--- src/rtl/fcore_loader_pkg.sv ---
// fcore_loader_pkg
//   Shared types and AXI encodings for the fCore program loader.
//   - loader_state_e : shared read/write FSM states
//   - Burst*/Resp*   : AXI AxBURST and xRESP encodings
package fcore_loader_pkg;

    typedef enum logic [2:0] {
        StIdle,
        StWData,
        StWResp,
        StRFetch,
        StRWait,
        StRData
    } loader_state_e;

    localparam logic [1:0] BurstFixed = 2'd0;
    localparam logic [1:0] BurstIncr  = 2'd1;
    localparam logic [1:0] BurstWrap  = 2'd2;

    localparam logic [1:0] RespOkay   = 2'd0;
    localparam logic [1:0] RespSlverr = 2'd2;

endpackage

--- src/rtl/axi_if.sv ---
// AXI
//   ID-less AXI4 bundle carrying AW/W/B/AR/R channels.
//   Modports: slave (the loader), master (the driver side).
interface AXI #(
    parameter int unsigned ADDR_WIDTH = 32,
    parameter int unsigned DATA_WIDTH = 32
) ();
    logic [ADDR_WIDTH-1:0]   awaddr;
    logic [7:0]              awlen;
    logic [1:0]              awburst;
    logic                    awvalid;
    logic                    awready;
    logic [DATA_WIDTH-1:0]   wdata;
    logic [DATA_WIDTH/8-1:0] wstrb;
    logic                    wlast;
    logic                    wvalid;
    logic                    wready;
    logic [1:0]              bresp;
    logic                    bvalid;
    logic                    bready;
    logic [ADDR_WIDTH-1:0]   araddr;
    logic [7:0]              arlen;
    logic [1:0]              arburst;
    logic                    arvalid;
    logic                    arready;
    logic [DATA_WIDTH-1:0]   rdata;
    logic [1:0]              rresp;
    logic                    rlast;
    logic                    rvalid;
    logic                    rready;

    modport slave (
        input  awaddr, awlen, awburst, awvalid,
        output awready,
        input  wdata, wstrb, wlast, wvalid,
        output wready,
        output bresp, bvalid,
        input  bready,
        input  araddr, arlen, arburst, arvalid,
        output arready,
        output rdata, rresp, rlast, rvalid,
        input  rready
    );

    modport master (
        output awaddr, awlen, awburst, awvalid,
        input  awready,
        output wdata, wstrb, wlast, wvalid,
        input  wready,
        input  bresp, bvalid,
        output bready,
        output araddr, arlen, arburst, arvalid,
        input  arready,
        input  rdata, rresp, rlast, rvalid,
        output rready
    );
endinterface

--- src/rtl/fcore_loader_addr_gen.sv ---
// fcore_loader_addr_gen
//   Burst address generator for the program loader.
//   i_load/i_addr/i_len/i_burst : start a burst (AXI byte address, AxLEN, AxBURST)
//   i_advance                   : step to the next beat
//   o_dec_word                  : word decoded from i_addr (valid in the load cycle)
//   o_word / o_next_word        : current beat word / word of the following beat
//   o_last                      : current beat is the final one
//   o_oor                       : latched burst falls outside program memory
module fcore_loader_addr_gen
    import fcore_loader_pkg::*;
#(
    parameter int unsigned         ADDR_WIDTH     = 32,
    parameter int unsigned         DATA_WIDTH     = 32,
    parameter int unsigned         MEM_ADDR_WIDTH = 12,
    parameter logic [ADDR_WIDTH-1:0] BASE_ADDRESS = '0
) (
    input  logic                      clock,
    input  logic                      reset,
    input  logic                      i_load,
    input  logic [ADDR_WIDTH-1:0]     i_addr,
    input  logic [7:0]                i_len,
    input  logic [1:0]                i_burst,
    input  logic                      i_advance,
    output logic [MEM_ADDR_WIDTH-1:0] o_dec_word,
    output logic [MEM_ADDR_WIDTH-1:0] o_word,
    output logic [MEM_ADDR_WIDTH-1:0] o_next_word,
    output logic                      o_last,
    output logic                      o_oor
);
    localparam int unsigned ByteShift = $clog2(DATA_WIDTH / 8);
    localparam logic [ADDR_WIDTH:0] MaxWord =
        {{(ADDR_WIDTH + 1 - MEM_ADDR_WIDTH){1'b0}}, {MEM_ADDR_WIDTH{1'b1}}};

    logic [ADDR_WIDTH-1:0]     w_offset;
    logic [ADDR_WIDTH-1:0]     w_word_full;
    logic [ADDR_WIDTH:0]       w_end;
    logic                      w_dec_oor;

    logic [MEM_ADDR_WIDTH-1:0] r_word;
    logic [7:0]                r_len;
    logic [7:0]                r_cnt;
    logic [1:0]                r_burst;
    logic                      r_oor;

    // Range check uses the full-width word so that bursts running past the
    // top of memory are caught instead of wrapping into low addresses.
    assign w_offset    = i_addr - BASE_ADDRESS;
    assign w_word_full = w_offset >> ByteShift;
    assign w_end       = {1'b0, w_word_full} + {{(ADDR_WIDTH - 7){1'b0}}, i_len};
    assign w_dec_oor   = (i_addr < BASE_ADDRESS) || (w_end > MaxWord);
    assign o_dec_word  = w_word_full[MEM_ADDR_WIDTH-1:0];

    always_comb begin
        o_next_word = r_word + MEM_ADDR_WIDTH'(1);
        case (r_burst)
            BurstFixed:           o_next_word = r_word;
            BurstIncr, BurstWrap: o_next_word = r_word + MEM_ADDR_WIDTH'(1);
            default:              o_next_word = r_word + MEM_ADDR_WIDTH'(1);
        endcase
    end

    assign o_word = r_word;
    assign o_last = (r_cnt == r_len);
    assign o_oor  = r_oor;

    always_ff @(posedge clock or negedge reset) begin
        if (!reset) begin
            r_word  <= '0;
            r_len   <= '0;
            r_cnt   <= '0;
            r_burst <= BurstIncr;
            r_oor   <= 1'b0;
        end else if (i_load) begin
            r_word  <= o_dec_word;
            r_len   <= i_len;
            r_cnt   <= '0;
            r_burst <= i_burst;
            r_oor   <= w_dec_oor;
        end else if (i_advance) begin
            r_word  <= o_next_word;
            r_cnt   <= r_cnt + 8'd1;
        end
    end

endmodule

--- src/rtl/fcore_program_loader.sv ---
// fcore_program_loader
//   AXI4 slave mapping the fCore AXI port onto the single synchronous port of
//   the fCore program BRAM.
//   clock, reset     : system clock, asynchronous active-low reset
//   axi              : AXI4 slave (AW/W/B/AR/R, no IDs)
//   mem_en/mem_we    : memory enable / byte write enables
//   mem_addr         : memory word address
//   mem_wdata        : memory write data
//   mem_rdata        : memory read data, one cycle after a read enable
//   load_done        : one-cycle pulse after each accepted write response
module fcore_program_loader
    import fcore_loader_pkg::*;
#(
    parameter int unsigned           ADDR_WIDTH     = 32,
    parameter int unsigned           DATA_WIDTH     = 32,
    parameter int unsigned           MEM_ADDR_WIDTH = 12,
    parameter logic [ADDR_WIDTH-1:0] BASE_ADDRESS   = '0
) (
    input  logic                      clock,
    input  logic                      reset,
    AXI.slave                         axi,
    output logic                      mem_en,
    output logic [DATA_WIDTH/8-1:0]   mem_we,
    output logic [MEM_ADDR_WIDTH-1:0] mem_addr,
    output logic [DATA_WIDTH-1:0]     mem_wdata,
    input  logic [DATA_WIDTH-1:0]     mem_rdata,
    output logic                      load_done
);
    loader_state_e             r_state;
    logic [1:0]                r_bresp;
    logic [DATA_WIDTH-1:0]     r_rdata;
    logic [1:0]                r_rresp;
    logic                      r_rlast;

    logic                      w_aw_hs;
    logic                      w_ar_hs;
    logic                      w_w_hs;
    logic                      w_w_final;
    logic                      w_r_hs;
    logic [MEM_ADDR_WIDTH-1:0] w_dec_word;
    logic [MEM_ADDR_WIDTH-1:0] w_word;
    logic [MEM_ADDR_WIDTH-1:0] w_next_word;
    logic                      w_last;
    logic                      w_oor;

    // Write address wins when both address channels are valid in IDLE.
    assign w_aw_hs   = (r_state == StIdle) && axi.awvalid;
    assign w_ar_hs   = (r_state == StIdle) && !axi.awvalid && axi.arvalid;
    assign w_w_hs    = (r_state == StWData) && axi.wvalid;
    assign w_w_final = axi.wlast || w_last;
    assign w_r_hs    = (r_state == StRData) && axi.rready;

    assign axi.awready = w_aw_hs;
    assign axi.arready = w_ar_hs;
    assign axi.wready  = (r_state == StWData);
    assign axi.bvalid  = (r_state == StWResp);
    assign axi.bresp   = r_bresp;
    assign axi.rvalid  = (r_state == StRData);
    assign axi.rdata   = r_rdata;
    assign axi.rresp   = r_rresp;
    assign axi.rlast   = r_rlast;

    fcore_loader_addr_gen #(
        .ADDR_WIDTH     (ADDR_WIDTH),
        .DATA_WIDTH     (DATA_WIDTH),
        .MEM_ADDR_WIDTH (MEM_ADDR_WIDTH),
        .BASE_ADDRESS   (BASE_ADDRESS)
    ) u_addr_gen (
        .clock       (clock),
        .reset       (reset),
        .i_load      (w_aw_hs || w_ar_hs),
        .i_addr      (axi.awvalid ? axi.awaddr  : axi.araddr),
        .i_len       (axi.awvalid ? axi.awlen   : axi.arlen),
        .i_burst     (axi.awvalid ? axi.awburst : axi.arburst),
        .i_advance   (w_w_hs || w_r_hs),
        .o_dec_word  (w_dec_word),
        .o_word      (w_word),
        .o_next_word (w_next_word),
        .o_last      (w_last),
        .o_oor       (w_oor)
    );

    // Read enables are issued on the edge entering R_FETCH so the BRAM data
    // is on mem_rdata during R_WAIT, giving one beat every three cycles.
    always_ff @(posedge clock or negedge reset) begin
        if (!reset) begin
            r_state   <= StIdle;
            r_bresp   <= RespOkay;
            r_rdata   <= '0;
            r_rresp   <= RespOkay;
            r_rlast   <= 1'b0;
            mem_en    <= 1'b0;
            mem_we    <= '0;
            mem_addr  <= '0;
            mem_wdata <= '0;
            load_done <= 1'b0;
        end else begin
            mem_en    <= 1'b0;
            mem_we    <= '0;
            load_done <= 1'b0;
            unique case (r_state)
                StIdle: begin
                    if (w_aw_hs) begin
                        r_state <= StWData;
                    end else if (w_ar_hs) begin
                        mem_en   <= 1'b1;
                        mem_addr <= w_dec_word;
                        r_state  <= StRFetch;
                    end
                end
                StWData: begin
                    if (w_w_hs) begin
                        mem_en    <= 1'b1;
                        mem_we    <= w_oor ? '0 : axi.wstrb;
                        mem_addr  <= w_word;
                        mem_wdata <= axi.wdata;
                        if (w_w_final) begin
                            // Early or late WLAST relative to AWLEN is an error.
                            r_bresp <= (w_oor || (axi.wlast != w_last)) ? RespSlverr : RespOkay;
                            r_state <= StWResp;
                        end
                    end
                end
                StWResp: begin
                    if (axi.bready) begin
                        load_done <= 1'b1;
                        r_state   <= StIdle;
                    end
                end
                StRFetch: begin
                    r_state <= StRWait;
                end
                StRWait: begin
                    r_rdata <= w_oor ? '0 : mem_rdata;
                    r_rresp <= w_oor ? RespSlverr : RespOkay;
                    r_rlast <= w_last;
                    r_state <= StRData;
                end
                StRData: begin
                    if (w_r_hs) begin
                        if (r_rlast) begin
                            r_state <= StIdle;
                        end else begin
                            mem_en   <= 1'b1;
                            mem_addr <= w_next_word;
                            r_state  <= StRFetch;
                        end
                    end
                end
                default: r_state <= StIdle;
            endcase
        end
    end

endmodule

--- src/flat_wrapper.sv ---
// flat-port wrapper written by rule: the top's interface ports become plain ports
module fcore_program_loader_flat import fcore_loader_pkg::*;
#(
    parameter int unsigned           ADDR_WIDTH     = 32,
    parameter int unsigned           DATA_WIDTH     = 32,
    parameter int unsigned           MEM_ADDR_WIDTH = 12,
    parameter logic [ADDR_WIDTH-1:0] BASE_ADDRESS   = '0
)
  (clock, reset, mem_en, mem_we, mem_addr, mem_wdata, mem_rdata, load_done, axi_awaddr, axi_awlen, axi_awburst, axi_awvalid, axi_awready, axi_wdata, axi_wstrb, axi_wlast, axi_wvalid, axi_wready, axi_bresp, axi_bvalid, axi_bready, axi_araddr, axi_arlen, axi_arburst, axi_arvalid, axi_arready, axi_rdata, axi_rresp, axi_rlast, axi_rvalid, axi_rready);
  AXI #(.ADDR_WIDTH(ADDR_WIDTH), .DATA_WIDTH(DATA_WIDTH)) axi_i ();
  input  logic clock;
  input  logic reset;
  output logic mem_en;
  output logic [DATA_WIDTH/8-1:0] mem_we;
  output logic [MEM_ADDR_WIDTH-1:0] mem_addr;
  output logic [DATA_WIDTH-1:0] mem_wdata;
  input  logic [DATA_WIDTH-1:0] mem_rdata;
  output logic load_done;
  input wire logic [$bits(axi_i.awaddr)-1:0] axi_awaddr;
  input wire logic [$bits(axi_i.awlen)-1:0] axi_awlen;
  input wire logic [$bits(axi_i.awburst)-1:0] axi_awburst;
  input wire logic [$bits(axi_i.awvalid)-1:0] axi_awvalid;
  output wire logic [$bits(axi_i.awready)-1:0] axi_awready;
  input wire logic [$bits(axi_i.wdata)-1:0] axi_wdata;
  input wire logic [$bits(axi_i.wstrb)-1:0] axi_wstrb;
  input wire logic [$bits(axi_i.wlast)-1:0] axi_wlast;
  input wire logic [$bits(axi_i.wvalid)-1:0] axi_wvalid;
  output wire logic [$bits(axi_i.wready)-1:0] axi_wready;
  output wire logic [$bits(axi_i.bresp)-1:0] axi_bresp;
  output wire logic [$bits(axi_i.bvalid)-1:0] axi_bvalid;
  input wire logic [$bits(axi_i.bready)-1:0] axi_bready;
  input wire logic [$bits(axi_i.araddr)-1:0] axi_araddr;
  input wire logic [$bits(axi_i.arlen)-1:0] axi_arlen;
  input wire logic [$bits(axi_i.arburst)-1:0] axi_arburst;
  input wire logic [$bits(axi_i.arvalid)-1:0] axi_arvalid;
  output wire logic [$bits(axi_i.arready)-1:0] axi_arready;
  output wire logic [$bits(axi_i.rdata)-1:0] axi_rdata;
  output wire logic [$bits(axi_i.rresp)-1:0] axi_rresp;
  output wire logic [$bits(axi_i.rlast)-1:0] axi_rlast;
  output wire logic [$bits(axi_i.rvalid)-1:0] axi_rvalid;
  input wire logic [$bits(axi_i.rready)-1:0] axi_rready;
  assign axi_i.awaddr = axi_awaddr;
  assign axi_i.awlen = axi_awlen;
  assign axi_i.awburst = axi_awburst;
  assign axi_i.awvalid = axi_awvalid;
  assign axi_awready = axi_i.awready;
  assign axi_i.wdata = axi_wdata;
  assign axi_i.wstrb = axi_wstrb;
  assign axi_i.wlast = axi_wlast;
  assign axi_i.wvalid = axi_wvalid;
  assign axi_wready = axi_i.wready;
  assign axi_bresp = axi_i.bresp;
  assign axi_bvalid = axi_i.bvalid;
  assign axi_i.bready = axi_bready;
  assign axi_i.araddr = axi_araddr;
  assign axi_i.arlen = axi_arlen;
  assign axi_i.arburst = axi_arburst;
  assign axi_i.arvalid = axi_arvalid;
  assign axi_arready = axi_i.arready;
  assign axi_rdata = axi_i.rdata;
  assign axi_rresp = axi_i.rresp;
  assign axi_rlast = axi_i.rlast;
  assign axi_rvalid = axi_i.rvalid;
  assign axi_i.rready = axi_rready;
  fcore_program_loader #(.ADDR_WIDTH(ADDR_WIDTH), .DATA_WIDTH(DATA_WIDTH), .MEM_ADDR_WIDTH(MEM_ADDR_WIDTH), .BASE_ADDRESS(BASE_ADDRESS)) u_core (.clock(clock), .reset(reset), .axi(axi_i), .mem_en(mem_en), .mem_we(mem_we), .mem_addr(mem_addr), .mem_wdata(mem_wdata), .mem_rdata(mem_rdata), .load_done(load_done));
endmodule
--- config.mk ---
export PLATFORM = asap7
export DESIGN_NAME = fcore_program_loader_flat
export DESIGN_NICKNAME = d
export VERILOG_FILES = /design/src/rtl/fcore_loader_pkg.sv /design/src/rtl/axi_if.sv /design/src/rtl/fcore_loader_addr_gen.sv /design/src/rtl/fcore_program_loader.sv /design/src/flat_wrapper.sv
export SDC_FILE = /design/constraint.sdc
export NUM_CORES = 1
export LEC_CHECK = 0
export ABC_CLOCK_PERIOD_IN_PS = 1075
export BUFFER_PORTS_ARGS = -buffer_cell BUFx4_ASAP7_75t_R
export CAP_MARGIN = 20
export CORE_MARGIN = 2
export CORE_UTILIZATION = 30
export CORNER = TC
export DETAILED_ROUTE_END_ITERATION = 8
export SYNTH_ARGS = -nofsm -noshare
export SYNTH_HDL_FRONTEND = slang
export SYNTH_SLANG_ARGS = --single-unit
--- constraint.sdc ---
# times in ps, capacitances in fF
create_clock -name clock -period 1075 [get_ports clock]
set_clock_uncertainty 10 [all_clocks]
set_input_delay 161.25 -clock clock [delete_from_list [all_inputs] [get_ports clock]]
set_output_delay 161.25 -clock clock [all_outputs]
set_load 2 [all_outputs]
==> flow_summary.yaml <==
run_status:
  status: "complete, no violations"
worst_hold_path:
  holdPathEnd: "u_core.u_addr_gen.o_oor"
  whs_path_depth: 1
  hold_path.class: "flip-flop to flip-flop"
  hp-start: "u_core.u_addr_gen.o_oor"
synth:
  synthTopCellsByArea: "DFFASRHQNx1, AO21x1, AND2x2"
  ys_warn_count: 1
  yosysUniqueCellTypes: 43
  synth.cell_area_um2: 108
  synthFlopType: "DFFASRHQNx1"
  yosysSeqAreaShare_pct: 41.8
  synth_top_cell_by_area: "DFFASRHQNx1"
  syn_area_per_cell_um2: 0.133
  async_flop_share_pct: 100
  synth_top_area_share_pct: 41.8
  syn_inst: 810
  yosys_register_bits: 119
clocking:
  clk_transition_reported_paths_ps: 14
  clk_latency_ps: 83
  cts_tree: "done"
  h-tree-depth: 4
  cts_resized: 0
  clockBufferDepth: 2
  cts-hold-fix-buffers: 0
  cts_num_sinks: 119
  cts_setup_buffers: 0
  root_buffer: "BUFx4"
  cts_made_buffers: 17
setup_path:
  rrSetupSlack_ps: 579
  startpoint_type: "input pin"
  end_kind: "output port"
  r2r-start: "u_core.r_state[2]"
  arrival_ps: 452
  timing.rr.end: "u_core.mem_addr[6]"
  path_class: "input pin to output port"
  worst-r2r-cell-count: 7
  critPathMaxFanout: 56
  cp_data_required_time_ps: 904
timing:
  whs_ps: 47.1
  setup_viol: 0
  hold_viol_final: 0
  relSlewSlack_pct: 18.9
  tightest_slew_ps: 260
  rsz0062_at_grt: "false"
  finalCritPeriodShare_pct: 58.0
  fin_crit_ps: 624
  slew_viol_final: 0
  tns_ps: 0
  fmax_mhz: 1600
  fin_ws_ps: 451
drt:
  ant_nets: 0
  wl_mm: 2.93
  vias_per_cell: 6.56
  drt-initial-drc-count: 167
  wl_per_cell_um: 2.26
  via_count: 8509
  dr.pass1.iters: 4
  drc: 0
placement:
  post-place-ws_ps: 391
  port_buffers: 245
  dp_hpwl_mm: 2.29
  gp_congestion: 0.567
  placed_area_um2: 138
  dp_cells: 1265
run:
  drv_cap: 0
finish:
  areaGrowthSynthToFinish_pct: 32.9
  finalNetCount: 1306
  insertedDiodeCount: 0
  drive_gt1_share_pct: 39.1
  fin_cells: 1297
  fin_area_um2: 144
global_routing:
  grt_pass1_vias: 7607
  grt_max_degree: 71
  grt_usage_pct: 6.53
  globalRouteOverflowTotal: 0
  grt_pass1_wl_mm: 4.42
floorplanning:
  dieHeight_um: 23.0
  initial_core_util_pct: 30.7
  rows: 69
  core_area_um2: 352
  die_width_um: 23.0
  die_area_um2: 528
  pin_count: 252
power:
  powerDensity_mw_per_mm2: 4500
  peakVddDrop_v: 0.00166
  p_leak_nw: 113
==> cell families after synthesis <==
kind of cell / share of synthesized area (%)
fa+ha+maj: 0.607
other cells: 0.0810
xor+xnor: 5.80
flops: 41.8
simple gates: 22.7
compound gates: 20.9
buf+inv: 8.18
==> power by group <==
part	switching, mW	total (mW)	internal, mW
clock network	0.0572	0.142	0.0843
logic	0.139	0.297	0.157
registers	0.0389	0.208	0.169
total	0.236	0.647	0.411
==> cell usage in the layout, fill, tap and decap left out, types with 6 or more instances in the layout <==
cell         count
INVx1          107
OA211x2         14
DFFASRHQNx1    119
OR2x2           14
AND3x1          60
AND5x1           6
OA222x2          6
AND4x1          13
NAND2x1         38
AND2x2          66
BUFx4          246
OAI21x1          6
TIEHIx1        119
AO32x1           6
AOI21x1         22
XNOR2x2         28
AO21x1         131
BUFx10          19
OA21x2          15
INVx3            6
OR3x1           15
NOR2x1          43
AOI211x1         6
XOR2x2          10
==> flip-flops by register name, indices dropped and copies added (netlist names) <==
register                   cells
u_core.mem_en                  1
u_core.axi.rdata              32
u_core.r_state                 3
u_core.axi.rlast               1
u_core.u_addr_gen.r_len        8
u_core.mem_addr               12
u_core.axi.rresp               1
u_core.u_addr_gen.o_word      12
u_core.load_done               1
u_core.u_addr_gen.o_oor        1
u_core.u_addr_gen.r_burst      2
u_core.axi.bresp               1
u_core.mem_we                  4
u_core.u_addr_gen.r_cnt        8
u_core.mem_wdata              32
==> per-stage QoR <==
step	power, mW	utilization [%]
floorplan	0.427	-
global placement	0.509	39.3
detailed placement	0.511	39.3
CTS	0.653	40.8
global route	0.674	40.8
finish	0.647	40.8
==> final cells by class <==
cell class,instances,area (µm²)
Tie cell,121,5.29
Inverter,108,4.74
Fill cell,1789,209
Tap cell,138,4.02
Clock buffer,22,4.23
Clock inverter,10,0.802
Timing Repair Buffer,249,25.4
Multi-Input combinational cell,530,54.0
Sequential cell,119,45.1
==> worst max-delay path by stage <==
stage,from,cells past startpoint,endpoint
floorplan,axi_awvalid,12,u_core.u_addr_gen.o_oor
global placement,axi_awvalid,11,u_core.u_addr_gen.o_oor
global route,axi_awvalid,4,axi_arready
finish,axi_awvalid,4,axi_arready
CTS,axi_awvalid,4,axi_arready
detailed placement,axi_awvalid,11,u_core.u_addr_gen.o_oor
==> Yosys cell counts (15+ instances only) <==
| cell | count |
|---|---|
| AO21x1 | 131 |
| NAND2x1 | 38 |
| AND2x2 | 66 |
| XNOR2x2 | 28 |
| AOI21x1 | 22 |
| BUFx2 | 41 |
| INVx1 | 107 |
| DFFASRHQNx1 | 119 |
| OR3x1 | 15 |
| NOR2x1 | 43 |
| AND3x1 | 60 |
| OA21x2 | 15 |
==> worst max-delay path, stage by stage <==
cell,delay (ps)
BUFx4,47
INVx2,111
AND5x1,76
BUFx4,36
==> routing by layer <==
| metal | wire length, µm | GRT usage [%] |
|---|---|---|
| M7 | 0 | 0 |
| M6 | 0 | 0 |
| M5 | 199 | 2.84 |
| M4 | 386 | 3.80 |
| M3 | 1150 | 10.5 |
| M2 | 1200 | 15.4 |
(Power assumes the default switching activity.)
